## src/rtl/svc_rst_pkg.sv

```systemverilog
// +----------------------------------------------------------------------------+
// | svc_rst_pkg                                                                |
// | Shared state encoding and limits for the reset sequencer.                 |
// | Revision: 1.0                                                              |
// +----------------------------------------------------------------------------+
`default_nettype none

package svc_rst_pkg;

    typedef enum logic [1:0] {
        ST_SYNC = 2'd0,
        ST_HOLD = 2'd1,
        ST_RUN  = 2'd2
    } svc_rst_seq_state_t;

    localparam int SVC_RST_MIN_SYNC = 2;

endpackage : svc_rst_pkg

`default_nettype wire

```

## src/rtl/svc_rst_sync.sv

```systemverilog
// +----------------------------------------------------------------------------+
// | svc_rst_sync                                                               |
// | Release synchronizer: async clear, ones shifted in on clk.                |
// | Revision: 1.0                                                              |
// +----------------------------------------------------------------------------+
`default_nettype none

module svc_rst_sync
    import svc_rst_pkg::*;
#(
    parameter int SYNC_STAGES = 2
) (
    input  logic clk,
    input  logic rst_n,
    output logic sync_rst_n
);

    // Depths below the metastability minimum are silently raised to it.
    localparam int STAGES = (SYNC_STAGES < SVC_RST_MIN_SYNC) ? SVC_RST_MIN_SYNC : SYNC_STAGES;

    logic [STAGES-1:0] sync_q;
    logic [STAGES-1:0] sync_d;

    always_comb begin
        sync_d = {sync_q[STAGES-2:0], 1'b1};
    end

    always_ff @(posedge clk or negedge rst_n) begin
        if (!rst_n) begin
            sync_q <= '0;
        end else begin
            sync_q <= sync_d;
        end
    end

    assign sync_rst_n = sync_q[STAGES-1];

endmodule : svc_rst_sync

`default_nettype wire

```

## src/rtl/svc_rst_seq.sv

```systemverilog
// +----------------------------------------------------------------------------+
// | svc_rst_seq                                                                |
// | Reset sequencer: async assert, synchronized + held release, soft reset    |
// | handshake. Define SVC_RST_SEQ_CNT_EN to build the saturating reset_cnt.   |
// | Revision: 1.0                                                              |
// +----------------------------------------------------------------------------+
`default_nettype none

module svc_rst_seq
    import svc_rst_pkg::*;
#(
    parameter int SYNC_STAGES = 2,
    parameter int HOLD_CYCLES = 4,
    parameter int CNT_W       = 8
) (
    input  logic             clk,
    input  logic             rst_n,
    input  logic             soft_rst_req,
    output logic             soft_rst_ack,
    output logic             rst_out_n,
    output logic             rst_done,
    output logic             rst_done_pls,
    output logic [CNT_W-1:0] reset_cnt
);

    localparam int HCNT_W = $clog2(HOLD_CYCLES + 1);
    localparam logic [HCNT_W-1:0] HOLD_LAST = HCNT_W'(HOLD_CYCLES - 1);

    logic sync_rst_n;

    svc_rst_seq_state_t state_q, state_d;
    logic [HCNT_W-1:0]  hold_cnt_q, hold_cnt_d;
    logic               rst_out_n_q, rst_out_n_d;
    logic               done_pls_q, done_pls_d;
    logic               ack_q, ack_d;

    svc_rst_sync #(
        .SYNC_STAGES (SYNC_STAGES)
    ) u_sync (
        .clk        (clk),
        .rst_n      (rst_n),
        .sync_rst_n (sync_rst_n)
    );

    always_comb begin
        state_d     = state_q;
        hold_cnt_d  = hold_cnt_q;
        rst_out_n_d = rst_out_n_q;
        done_pls_d  = 1'b0;
        ack_d       = 1'b0;
        case (state_q)
            ST_SYNC: begin
                if (sync_rst_n) begin
                    state_d    = ST_HOLD;
                    hold_cnt_d = '0;
                end
            end
            ST_HOLD: begin
                if (hold_cnt_q == HOLD_LAST) begin
                    state_d     = ST_RUN;
                    hold_cnt_d  = '0;
                    rst_out_n_d = 1'b1;
                    done_pls_d  = 1'b1;
                end else begin
                    hold_cnt_d = hold_cnt_q + 1'b1;
                end
            end
            ST_RUN: begin
                // Only sampled here, so a held request re-resets once per release.
                if (soft_rst_req) begin
                    state_d     = ST_HOLD;
                    hold_cnt_d  = '0;
                    rst_out_n_d = 1'b0;
                    ack_d       = 1'b1;
                end
            end
            default: begin
                state_d     = ST_SYNC;
                hold_cnt_d  = '0;
                rst_out_n_d = 1'b0;
            end
        endcase
    end

    always_ff @(posedge clk or negedge rst_n) begin
        if (!rst_n) begin
            state_q     <= ST_SYNC;
            hold_cnt_q  <= '0;
            rst_out_n_q <= 1'b0;
            done_pls_q  <= 1'b0;
            ack_q       <= 1'b0;
        end else begin
            state_q     <= state_d;
            hold_cnt_q  <= hold_cnt_d;
            rst_out_n_q <= rst_out_n_d;
            done_pls_q  <= done_pls_d;
            ack_q       <= ack_d;
        end
    end

    assign rst_out_n    = rst_out_n_q;
    assign rst_done     = rst_out_n_q;
    assign rst_done_pls = done_pls_q;
    assign soft_rst_ack = ack_q;

`ifdef SVC_RST_SEQ_CNT_EN
    logic [CNT_W-1:0] reset_cnt_q, reset_cnt_d;

    always_comb begin
        reset_cnt_d = reset_cnt_q;
        if (done_pls_d && (reset_cnt_q != '1)) begin
            reset_cnt_d = reset_cnt_q + 1'b1;
        end
    end

    always_ff @(posedge clk or negedge rst_n) begin
        if (!rst_n) begin
            reset_cnt_q <= '0;
        end else begin
            reset_cnt_q <= reset_cnt_d;
        end
    end

    assign reset_cnt = reset_cnt_q;
`else
    assign reset_cnt = '0;
`endif

endmodule : svc_rst_seq

`default_nettype wire

```

## config.mk

```make
export PLATFORM = ihp-sg13g2
export DESIGN_NAME = svc_rst_seq
export DESIGN_NICKNAME = d
export VERILOG_FILES = /design/src/rtl/svc_rst_pkg.sv /design/src/rtl/svc_rst_sync.sv /design/src/rtl/svc_rst_seq.sv
export SDC_FILE = /design/constraint.sdc
export NUM_CORES = 1
export LEC_CHECK = 0
export ABC_AREA = 1
export BUFFER_PORTS_ARGS = -buffer_cell sg13g2_buf_2
export CAP_MARGIN = 15
export CORE_AREA = 20 20 83 86
export CTS_CLUSTER_SIZE = 4
export DETAILED_ROUTE_END_ITERATION = 12
export DIE_AREA = 0 0 103 106
export MAX_ROUTING_LAYER = Metal4
export PLACE_DENSITY_LB_ADDON = 0.1
export SYNTH_ARGS = -nofsm -noshare
export SYNTH_HDL_FRONTEND = slang
export SYNTH_HIERARCHICAL = 1
export SYNTH_SLANG_ARGS = --single-unit
```

## constraint.sdc

```tcl
create_clock -name clk -period 1.26 [get_ports clk]
set_input_delay 0 -clock clk [delete_from_list [all_inputs] [get_ports clk]]
set_output_delay 0 -clock clk [all_outputs]
set_load 0.01 [all_outputs]
```

==> results of run 1 <==
-- cell usage in the layout (no fill, tap or decap), types with 2 or more instances in the layout --
master     n
nor2_1     2
nand2_1    8
o21ai_1    2
nand2b_1   2
dfrbpq_1  10
inv_1      5
a21oi_1    3
tielo      8
nand3_1    2
buf_2      9
-- flip-flops by register name, summed over array words and instances, names as in the netlist --
| name | cells |
|---|---|
| hold_cnt_q | 3 |
| state_q | 2 |
| u_sync/sync_q | 2 |
| rst_done | 1 |
| rst_done_pls | 1 |
| soft_rst_ack | 1 |
-- routing by layer --
metal | part of all wire | vias up | global-route usage
Metal2 | 0.45 | 129 | 0.0391
Metal4 | 0.0088 | 0 | 0
Metal1 | - | 158 | -
Metal5 | 0 | - | -
Metal3 | 0.54 | 2 | 0.0336
-- cell families after synthesis --
| logic type | count (synthesis) | share of synthesized area |
|---|---|---|
| DFF | 10 | 0.615 |
| buffers and inverters | 15 | 0.130 |
| and+or+nand+nor | 16 | 0.162 |
| AOI/OAI and AO/OA | 6 | 0.0752 |
| other | 2 | 0.0182 |
-- power groups by stage --
stage | Combinational, mW | Sequential, mW | Clock (mW)
2_1_floorplan | 0.156 | 0.611 | 0
3_3_place_gp | 0.224 | 0.614 | 0
3_5_place_dp | 0.214 | 0.615 | 0
4_1_cts | 0.219 | 0.607 | 0.121
5_1_grt | 0.252 | 0.613 | 0.132
6_report | 0.215 | 0.607 | 0.115
-- per-stage QoR --
stage	setup slack, ps	std cells	hold slack (ps)
final	564	58	23.8
after global routing	491	58	8.84
after CTS	555	58	20.1
after detailed placement	589	54	162
after global placement	565	54	162
after floorplan	646	56	82.0
-- how the worst max path moves through the flow --
stage | start | slack (ps) | depth (start not counted) | endpoint
global route | state_q[0] | 490 | 6 | rst_done
finish | state_q[0] | 560 | 6 | rst_done
detailed placement | state_q[0] | 590 | 6 | rst_done
global placement | state_q[0] | 560 | 6 | rst_done
floorplan | state_q[0] | 650 | 6 | rst_done
CTS | state_q[0] | 550 | 6 | rst_done
-- final cells by class --
cell class | count | share of cell area
tie | 9 | 0.0736
sequential | 10 | 0.552
clock buffer | 3 | 0.0307
multi-input combinational | 22 | 0.213
inverter | 6 | 0.0429
timing repair buffer | 8 | 0.0879
-- worst max-delay path, delay by kind of cell (launching register included) --
kind	cells	cell delay [ps]
flops	1	250
buf+inv	1	40
simple gates	5	290
==> metrics.cfg, run 1 <==
[layout]
areaGrowthSynthToFinish_pct = 11.4
drive_gt1_frac = 0.207
utilization = 0.235
design_area_um2 = 887
num-fill-cells = 272
multi_input_area_um2 = 189
seqCellArea_um2 = 490
antenna_cells = 0
nets = 63

[timing]
drv_fanout = 0
final_max_slew_viol_count = 0
finalCritPeriodShare = 0.553
setup_viol = 0
relSlewSlack = 0.913
max_freq_mhz = 1440
tightest_slew_ps = 219
fin_tns_setup_ps = 0
skew_ps = 2.81
rsz0062_at_grt = no
hold_viol_final = 0
finalCriticalPeriod_ps = 696

[clock_network]
holdBufCountCts = 1
path_clk_slew_ps = 60
clock_sinks = 10
cts_inserted_buffers = 3
h-tree-depth = 1
clock_latency_ps = 160
root_buffer = buf_2
cts_buffer_depth = 2
cts_resized = 0
post-cts-setup-buffer-count = 0
cts_tree = done

[critical_path]
ff2ff_setup_slack_ps = 560
cp.arrival_ps = 740
worstPathMaxFanout = 4
critPathLaunchType = register
crit_top_cell = nand2_1
cp_cell_sequence = inv_4 > nor2_2 > nand2_1 > nand2_1 > nand2_1 > nand2_1
critPathCaptureType = register
reg2regPathDepth = 6
reg2reg_to = rst_done
critical-path-max-stage-delay_ps = 250
crit_slowest_cell = dfrbpq_1
required_ps = 1300
r2r-start = state_q[0]
worstSetupPathType = reg2reg

[routing]
wl_metal3_um = 680
wirelength_um = 1260
drt-initial-drc-count = 19
viasPerCell = 4.98
drt_pass1_iterations = 4
vias = 289
route.detailed.drc = 0
metal4_length_um = 11
ant_nets = 0
drt-metal2-wl_um = 565
wl_per_cell_um = 21.7

[synth]
syn_area_um2 = 797
yosysSeqAreaShare = 0.615
synthCells = 49
synth_commonest_cells = dfrbpq_1 (10), buf_1 (9), nand2_1 (8)
yosys.cell_types.count = 15
ys_ff_latch = 10
syn_avg_cell_area_um2 = 16.3
synth.most_common_cell = dfrbpq_1
ys_warn_count = 4
synth_top_cell_area_share = 0.615
synth.area.top_cells = dfrbpq_1 (62%), buf_1 (8.2%), nand2_1 (7.3%), inv_1 (3.4%), a21oi_1 (3.4%)
synth.largest_area_cell = dfrbpq_1
ys.flop_type = dfrbpq_1

[flow_run]
maxCapViolations = 0

[floorplan]
die_h_um = 106
core_area_mm2 = 0.00377
io_pins = 15
die-width_um = 103
taps = 0
rows = 16
die_area_mm2 = 0.0109
initial_utilization = 0.211

[pwr]
power_uw = 937
power_frac_seq = 0.648
combPwrFrac = 0.230
vdd_drop_max_mv = 6.75
p_per_area_mw_per_mm2 = 1060
p_sw_frac = 0.261
power.switching_uw = 245
p_clk_frac = 0.122
intPower_uw = 692
p_leak_nw = 182

[global_route]
grt_pass1_vias = 310
grt.overflow.total = 0
grt_usage = 0.0253
grt_max_degree = 8
grt_antenna_before_repair = 0
grt_pass1_wl_um = 1920

[run_status]
outcome = complete, no violations

[place]
place_area_um2 = 844
gp_routability_congestion = 0.606
hpwlAfterDp_um = 965
numPortBuffers = 6

[min_path]
hp-class = in2async

(Power assumes the default switching activity.)
==> run 2: changes to the inputs <==
clock period = 0.8 ns   (was 1.26 ns; I/O delays follow)
==> run 2 against run 1 <==
Against the previous run: sequential power is 57% higher; non-clock buffer count did not move; core utilization unchanged; critical path type unchanged; critical endpoint unchanged; largest power group unchanged; highest routed layer is now Metal3.
==> metrics.cfg, run 2 (same netlist as run 1, synthesis figures left out) <==
[floorplan]
taps = 0  ; unchanged
die_area_mm2 = 0.0109  ; unchanged
die_h_um = 106  ; unchanged
initial_utilization = 0.211  ; unchanged
core_area_mm2 = 0.00377  ; unchanged
die-width_um = 103  ; unchanged
io_pins = 15  ; unchanged
rows = 16  ; unchanged

[critical_path]
critical-path-max-stage-delay_ps = 250  ; about the same
reg2reg_to = rst_done
critPathCaptureType = register
crit_top_cell = nand2_1
ff2ff_setup_slack_ps = 80  ; -480 ps
endpoint = rst_done
critPathLaunch = state_q[0]
crit_family = simple AND/OR/NAND/NOR gates
critPathLaunchType = register
r2r-start = state_q[0]
crit_slowest_cell = dfrbpq_1
cp_cell_sequence = inv_4 > nor2_2 > nand2_1 > nand2_1 > nand2_1 > nand2_1
path_buf_inv = 1  ; unchanged
worstPathMaxFanout = 4  ; unchanged
required_ps = 850  ; -450 ps
reg2regPathDepth = 6  ; unchanged
worstSetupPathType = reg2reg
cp.arrival_ps = 760  ; +20 ps
critical_path_cell_count = 6  ; unchanged

[clock_network]
path_clk_slew_ps = 60  ; about the same
post-cts-setup-buffer-count = 0  ; unchanged
cts_tree = done
cts_buffer_depth = 2  ; unchanged
cts_inserted_buffers = 3  ; unchanged
clock_sinks = 10  ; unchanged
clock_latency_ps = 160  ; about the same
root_buffer = buf_2
h-tree-depth = 1  ; unchanged

[timing]
max_freq_mhz = 1400  ; -2.8%
fin_tns_setup_ps = 0  ; unchanged
hold_viol_final = 0  ; unchanged
drv_fanout = 0  ; unchanged
final_max_slew_viol_count = 0  ; unchanged
finalCriticalPeriod_ps = 716  ; +19.8 ps
tightest_slew_ps = 119  ; -100 ps
relSlewSlack = 0.953  ; +0.0399
rsz0062_at_grt = no
skew_ps = 1.15  ; -1.66 ps
finalCritPeriodShare = 0.895  ; +0.342
setup_viol = 0  ; unchanged

[layout]
nets = 63  ; unchanged
largest_reg_flops = 3  ; unchanged
drive_gt1_frac = 0.207  ; unchanged
final_cells = 58  ; unchanged
design_area_um2 = 887  ; unchanged
top_regs = hold_cnt_q x3, state_q x2, u_sync/sync_q x2
areaGrowthSynthToFinish_pct = 11.4  ; unchanged
multi_input_area_um2 = 189  ; unchanged
antenna_cells = 0  ; unchanged
seqCellArea_um2 = 490  ; unchanged
top_register = hold_cnt_q
final_cell_mix = dfrbpq_1 (10), buf_2 (9), nand2_1 (8), tielo (8), inv_1 (5)
final_common_cell = dfrbpq_1
num-fill-cells = 276  ; +1.5%

[routing]
drt_pass1_iterations = 3  ; -1
vias = 277  ; -4.2%
metal4_length_um = 0  ; -100%
route.detailed.drc = 0  ; unchanged
wl_metal3_um = 702  ; +3.2%
ant_nets = 0  ; unchanged
wirelength_um = 1290  ; +2.5%
drt-metal2-wl_um = 587  ; +3.9%
viasPerCell = 4.78  ; -4.2%
wl_per_cell_um = 22.2  ; +2.5%
drt-initial-drc-count = 17  ; -2

[global_route]
grt_pass1_wl_um = 2070  ; +7.9%
grt.overflow.total = 0  ; unchanged
grt_antenna_before_repair = 0  ; unchanged
grt_max_degree = 9  ; +1
grt_usage = 0.0280  ; +0.00271
grt_pass1_vias = 328  ; +5.8%

[pwr]
vdd_drop_max_mv = 5.66  ; -16%
p_per_area_mw_per_mm2 = 1670  ; +58%
p_leak_nw = 180  ; -0.87%

[place]
numPortBuffers = 6  ; unchanged
hpwlAfterDp_um = 1020  ; +5.3%
dp_cells = 54  ; unchanged
place_area_um2 = 844  ; unchanged
gp_routability_congestion = 0.600  ; -0.99%

[min_path]
hp-class = in2async

[flow_run]
maxCapViolations = 0  ; unchanged

[run_status]
outcome = complete, no violations

run 2: cell counts in the layout (fill, tap and decap cells not counted):
Identical to the previous run, type by type.
run 2: worst min path at each step:
stage | startpoint | to | slack, ps | cells past startpoint
2_1_floorplan | soft_rst_req | soft_rst_ack | 80 | 2
3_3_place_gp | soft_rst_req | soft_rst_ack | 160 | 3
3_5_place_dp | soft_rst_req | soft_rst_ack | 160 | 3
4_1_cts | rst_n | rst_done | 80 | 1
5_1_grt | rst_n | rst_done | 80 | 1
6_report | rst_n | rst_done | 80 | 1
run 2: power by group:
part | switching, mW | internal [mW]
clock | 0.105 | 0.0747
combinational | 0.207 | 0.140
sequential | 0.0800 | 0.876
total | 0.392 | 1.09
run 2: what timing repair did:
action                    CTS  global route
hold buffers                1             0
hold endpoints to repair    1             0
gates resized for setup     0             0
run 2: stage by stage:
stage                     power (mW)  hold WS (ps)  setup slack [ps]  utilization
after global routing            1.58          78.9              24.3        0.235
final                           1.48          80.1              83.9        0.235
after CTS                       1.50          79.2              78.7        0.235
after floorplan                 1.21          82.0               186            -
after detailed placement        1.31           162               110        0.224
after global placement          1.32           164              97.0        0.224
run 2: worst reg2reg max path, delay by kind of cell (launching register included):
family                 cells  stage delay [ps]
and+or+nand+nor            5              300
buffers and inverters      1               40
DFF                        1              250
run 2: cell type report:
type | count | area share
clock buffer | 3 | 0.0307
inverter | 6 | 0.0429
multi-input combinational | 22 | 0.213
sequential | 10 | 0.552
tie | 9 | 0.0736
timing repair buffer | 8 | 0.0879
run 2: per-layer routing:
metal	global-route usage	share of wire	up-vias
Metal1	-	-	158
Metal2	0.0405	0.46	119
Metal3	0.0392	0.54	0
Metal4	0	0	0
Metal5	-	0	-
==> run 3: changes to the inputs <==
ABC_AREA = 0   (was 1)
ABC_CLOCK_PERIOD_IN_PS = 800   (was default)
==> run 3 against run 2 <==
Against the previous run: flip-flop and latch count unchanged; first-iteration DRC count decreased by 35%; final cell count unchanged; synthesized area increased by 5.5%; critical path depth decreased by 3; clock power decreased by 4%; clock skew increased by 4.0 ps; critical endpoint is now state_q[1]; largest power group unchanged; highest routed layer is now Metal4.
==> metrics.cfg, run 3 <==
[timing]
fin_tns_setup_ps = 0  ; unchanged
max_freq_mhz = 1410  ; +1.2%
final_max_slew_viol_count = 0  ; unchanged
tightest_slew_ps = 116  ; -2.89 ps
setup_viol = 0  ; unchanged
drv_fanout = 0  ; unchanged
finalCritPeriodShare = 0.884  ; -0.0106
skew_ps = 5.12  ; +3.96 ps
finalCriticalPeriod_ps = 708  ; -8.51 ps
layout_setup_ws_ps = 92.4  ; +8.51 ps
rsz0062_at_grt = no
relSlewSlack = 0.954  ; +0.00115
hold_viol_final = 0  ; unchanged

[synth]
yosys.cell_types.count = 17  ; +2
synth.largest_area_cell = dfrbpq_1
syn_avg_cell_area_um2 = 17.5  ; +7.7%
ys.flop_type = dfrbpq_1
yosysSeqAreaShare = 0.583  ; -0.0319
synth.most_common_cell = dfrbpq_1
synth.area.top_cells = dfrbpq_1 (58%), buf_1 (7.8%), nand3b_1 (4.5%), mux2_1 (4.3%), nand2b_1 (4.3%)
synth_commonest_cells = dfrbpq_1 (10), buf_1 (9), nand2b_1 (4), o21ai_1 (4)
synth_top_cell_area_share = 0.583  ; -0.0319
synthCells = 48  ; -2.0%
ys_warn_count = 4  ; unchanged
ys_ff_latch = 10  ; unchanged
syn_area_um2 = 840  ; +5.5%

[layout]
multi_input_area_um2 = 259  ; +38%
nets = 63  ; unchanged
top_register = hold_cnt_q
antenna_cells = 0  ; unchanged
final_cell_mix = buf_2 (9), dfrbpq_1 (9), tielo (8)
top_regs = hold_cnt_q x3, state_q x2, u_sync/sync_q x2
seqCellArea_um2 = 492  ; +0.37%
drive_gt1_frac = 0.190  ; -0.0172
num-fill-cells = 273  ; -1.1%
largest_reg_flops = 3  ; unchanged
areaGrowthSynthToFinish_pct = 10.8

[clock_network]
path_clk_slew_ps = 60  ; about the same
h-tree-depth = 1  ; unchanged
root_buffer = buf_2
post-cts-setup-buffer-count = 0  ; unchanged
clock_latency_ps = 160  ; about the same
cts_buffer_depth = 2  ; unchanged
cts_inserted_buffers = 3  ; unchanged
clock_sinks = 10  ; unchanged
cts_tree = done

[place]
gp_routability_congestion = 0.582  ; -2.9%
hpwlAfterDp_um = 1010  ; -0.77%
dp_worst_setup_slack_ps = 111  ; +0.724 ps
numPortBuffers = 6  ; unchanged

[min_path]
hp-class = in2reg
min_from = soft_rst_req

[routing]
route.detailed.drc = 0  ; unchanged
wl_per_cell_um = 22.6  ; +1.9%
drt-initial-drc-count = 11  ; -6
vias = 296  ; +6.9%
wirelength_um = 1310  ; +1.9%
viasPerCell = 5.10  ; +6.9%
ant_nets = 0  ; unchanged
drt_pass1_iterations = 2  ; -1

[run_status]
outcome = complete, no violations

[floorplan]
rows = 16  ; unchanged
die_area_mm2 = 0.0109  ; unchanged
io_pins = 15  ; unchanged
die_h_um = 106  ; unchanged
initial_utilization = 0.223  ; +0.0115
core_area_mm2 = 0.00377  ; unchanged
taps = 0  ; unchanged
die-width_um = 103  ; unchanged

[pwr]
p_per_area_mw_per_mm2 = 1610  ; -3.9%
p_leak_nw = 178  ; -1.4%
vdd_drop_max_mv = 5.56  ; -1.8%

[critical_path]
cp.arrival_ps = 750  ; about the same
critPathLaunchType = register
critPathLaunch = hold_cnt_q[1]
worstPathMaxFanout = 5  ; +1
required_ps = 850  ; about the same
r2r-start = hold_cnt_q[1]
critPathCaptureType = register
worstSetupPathType = reg2reg

[global_route]
grt_usage = 0.0264  ; -0.00162
grt_pass1_wl_um = 2040  ; -1.4%
grt.overflow.total = 0  ; unchanged
grt_pass1_vias = 330  ; +0.61%
grt_antenna_before_repair = 0  ; unchanged
grt_max_degree = 9  ; unchanged

[flow_run]
maxCapViolations = 0  ; unchanged

==> run 3: cell count changes after synthesis, moves of 2 or more <==
cell and change:
nand2_1 -6, inv_1 -3, nand2b_1 +2, o21ai_1 +2, nand3b_1 +3, mux2_1 +2
==> run 3: worst paths after layout <==
path                       slack, ps  depth (start not counted)          endpoint
setup reg to reg                  90                          3        state_q[1]
max in group asynchronous        550                          2     hold_cnt_q[1]
hold reg to reg                  200                          0  u_sync/sync_q[1]
hold / removal                    20                          2      soft_rst_ack
min in group asynchronous         90                          1          rst_done
setup / recovery                  90                          3        state_q[1]
==> run 3: per-stage QoR <==
| step | util | hold slack [ps] | cell area, um2 | total power [mW] | instances |
|---|---|---|---|---|---|
| 6_report | 0.247 | 18.9 | 931 | 1.49 | 58 |
| 5_1_grt | 0.247 | 6.90 | 931 | 1.59 | 58 |
| 4_1_cts | 0.246 | 11.1 | 929 | 1.51 | 58 |
| 3_5_place_dp | 0.239 | 186 | 902 | 1.33 | 55 |
| 3_3_place_gp | 0.239 | 189 | 902 | 1.35 | 55 |
| 2_1_floorplan | - | 86.5 | 891 | 1.21 | 55 |
==> run 3: what timing repair did <==
item | in CTS | in global routing
setup endpoints to repair | 0 | 1
gates resized for setup | 0 | 1
hold buffers | 0 | 0
endpoints found under the hold margin | 0 | 0
==> run 3: where the power goes <==
group / switching [mW] / total, mW / internal (mW)
Clock: 0.0981 / 0.173 / 0.0745
Combinational: 0.162 / 0.351 / 0.189
Sequential: 0.0962 / 0.970 / 0.874
Total: 0.357 / 1.49 / 1.14
==> run 3: per-layer routing <==
layer | wire (um) | GRT usage | part of all wire | up-vias
Metal5 | 0 | - | 0 | -
Metal4 | 5 | 0 | 0.0038 | 0
Metal3 | 633 | 0.0332 | 0.48 | 2
Metal2 | 673 | 0.0432 | 0.51 | 129
Metal1 | - | - | - | 165
==> run 3: cell families after synthesis <==
family          share of synthesized area
compound gates                     0.0648
xor+xnor                           0.0173
buf+inv                            0.0907
flops                               0.583
mux                                0.0432
other cells                        0.0173
simple gates                        0.184
==> run 3: cell type report <==
type                       count  share of cell area
clock buffer                   3              0.0292
timing repair buffer           9              0.0819
tie                            9              0.0702
sequential                    10               0.528
multi-input combinational     25               0.279
inverter                       2              0.0117
==> run 3: worst max-delay path, cell delays in order, from the launching register on <==
cell	delay, ps
dfrbpq_1	250
nand3b_1	150
nor3_2	110
nand2b_1	90
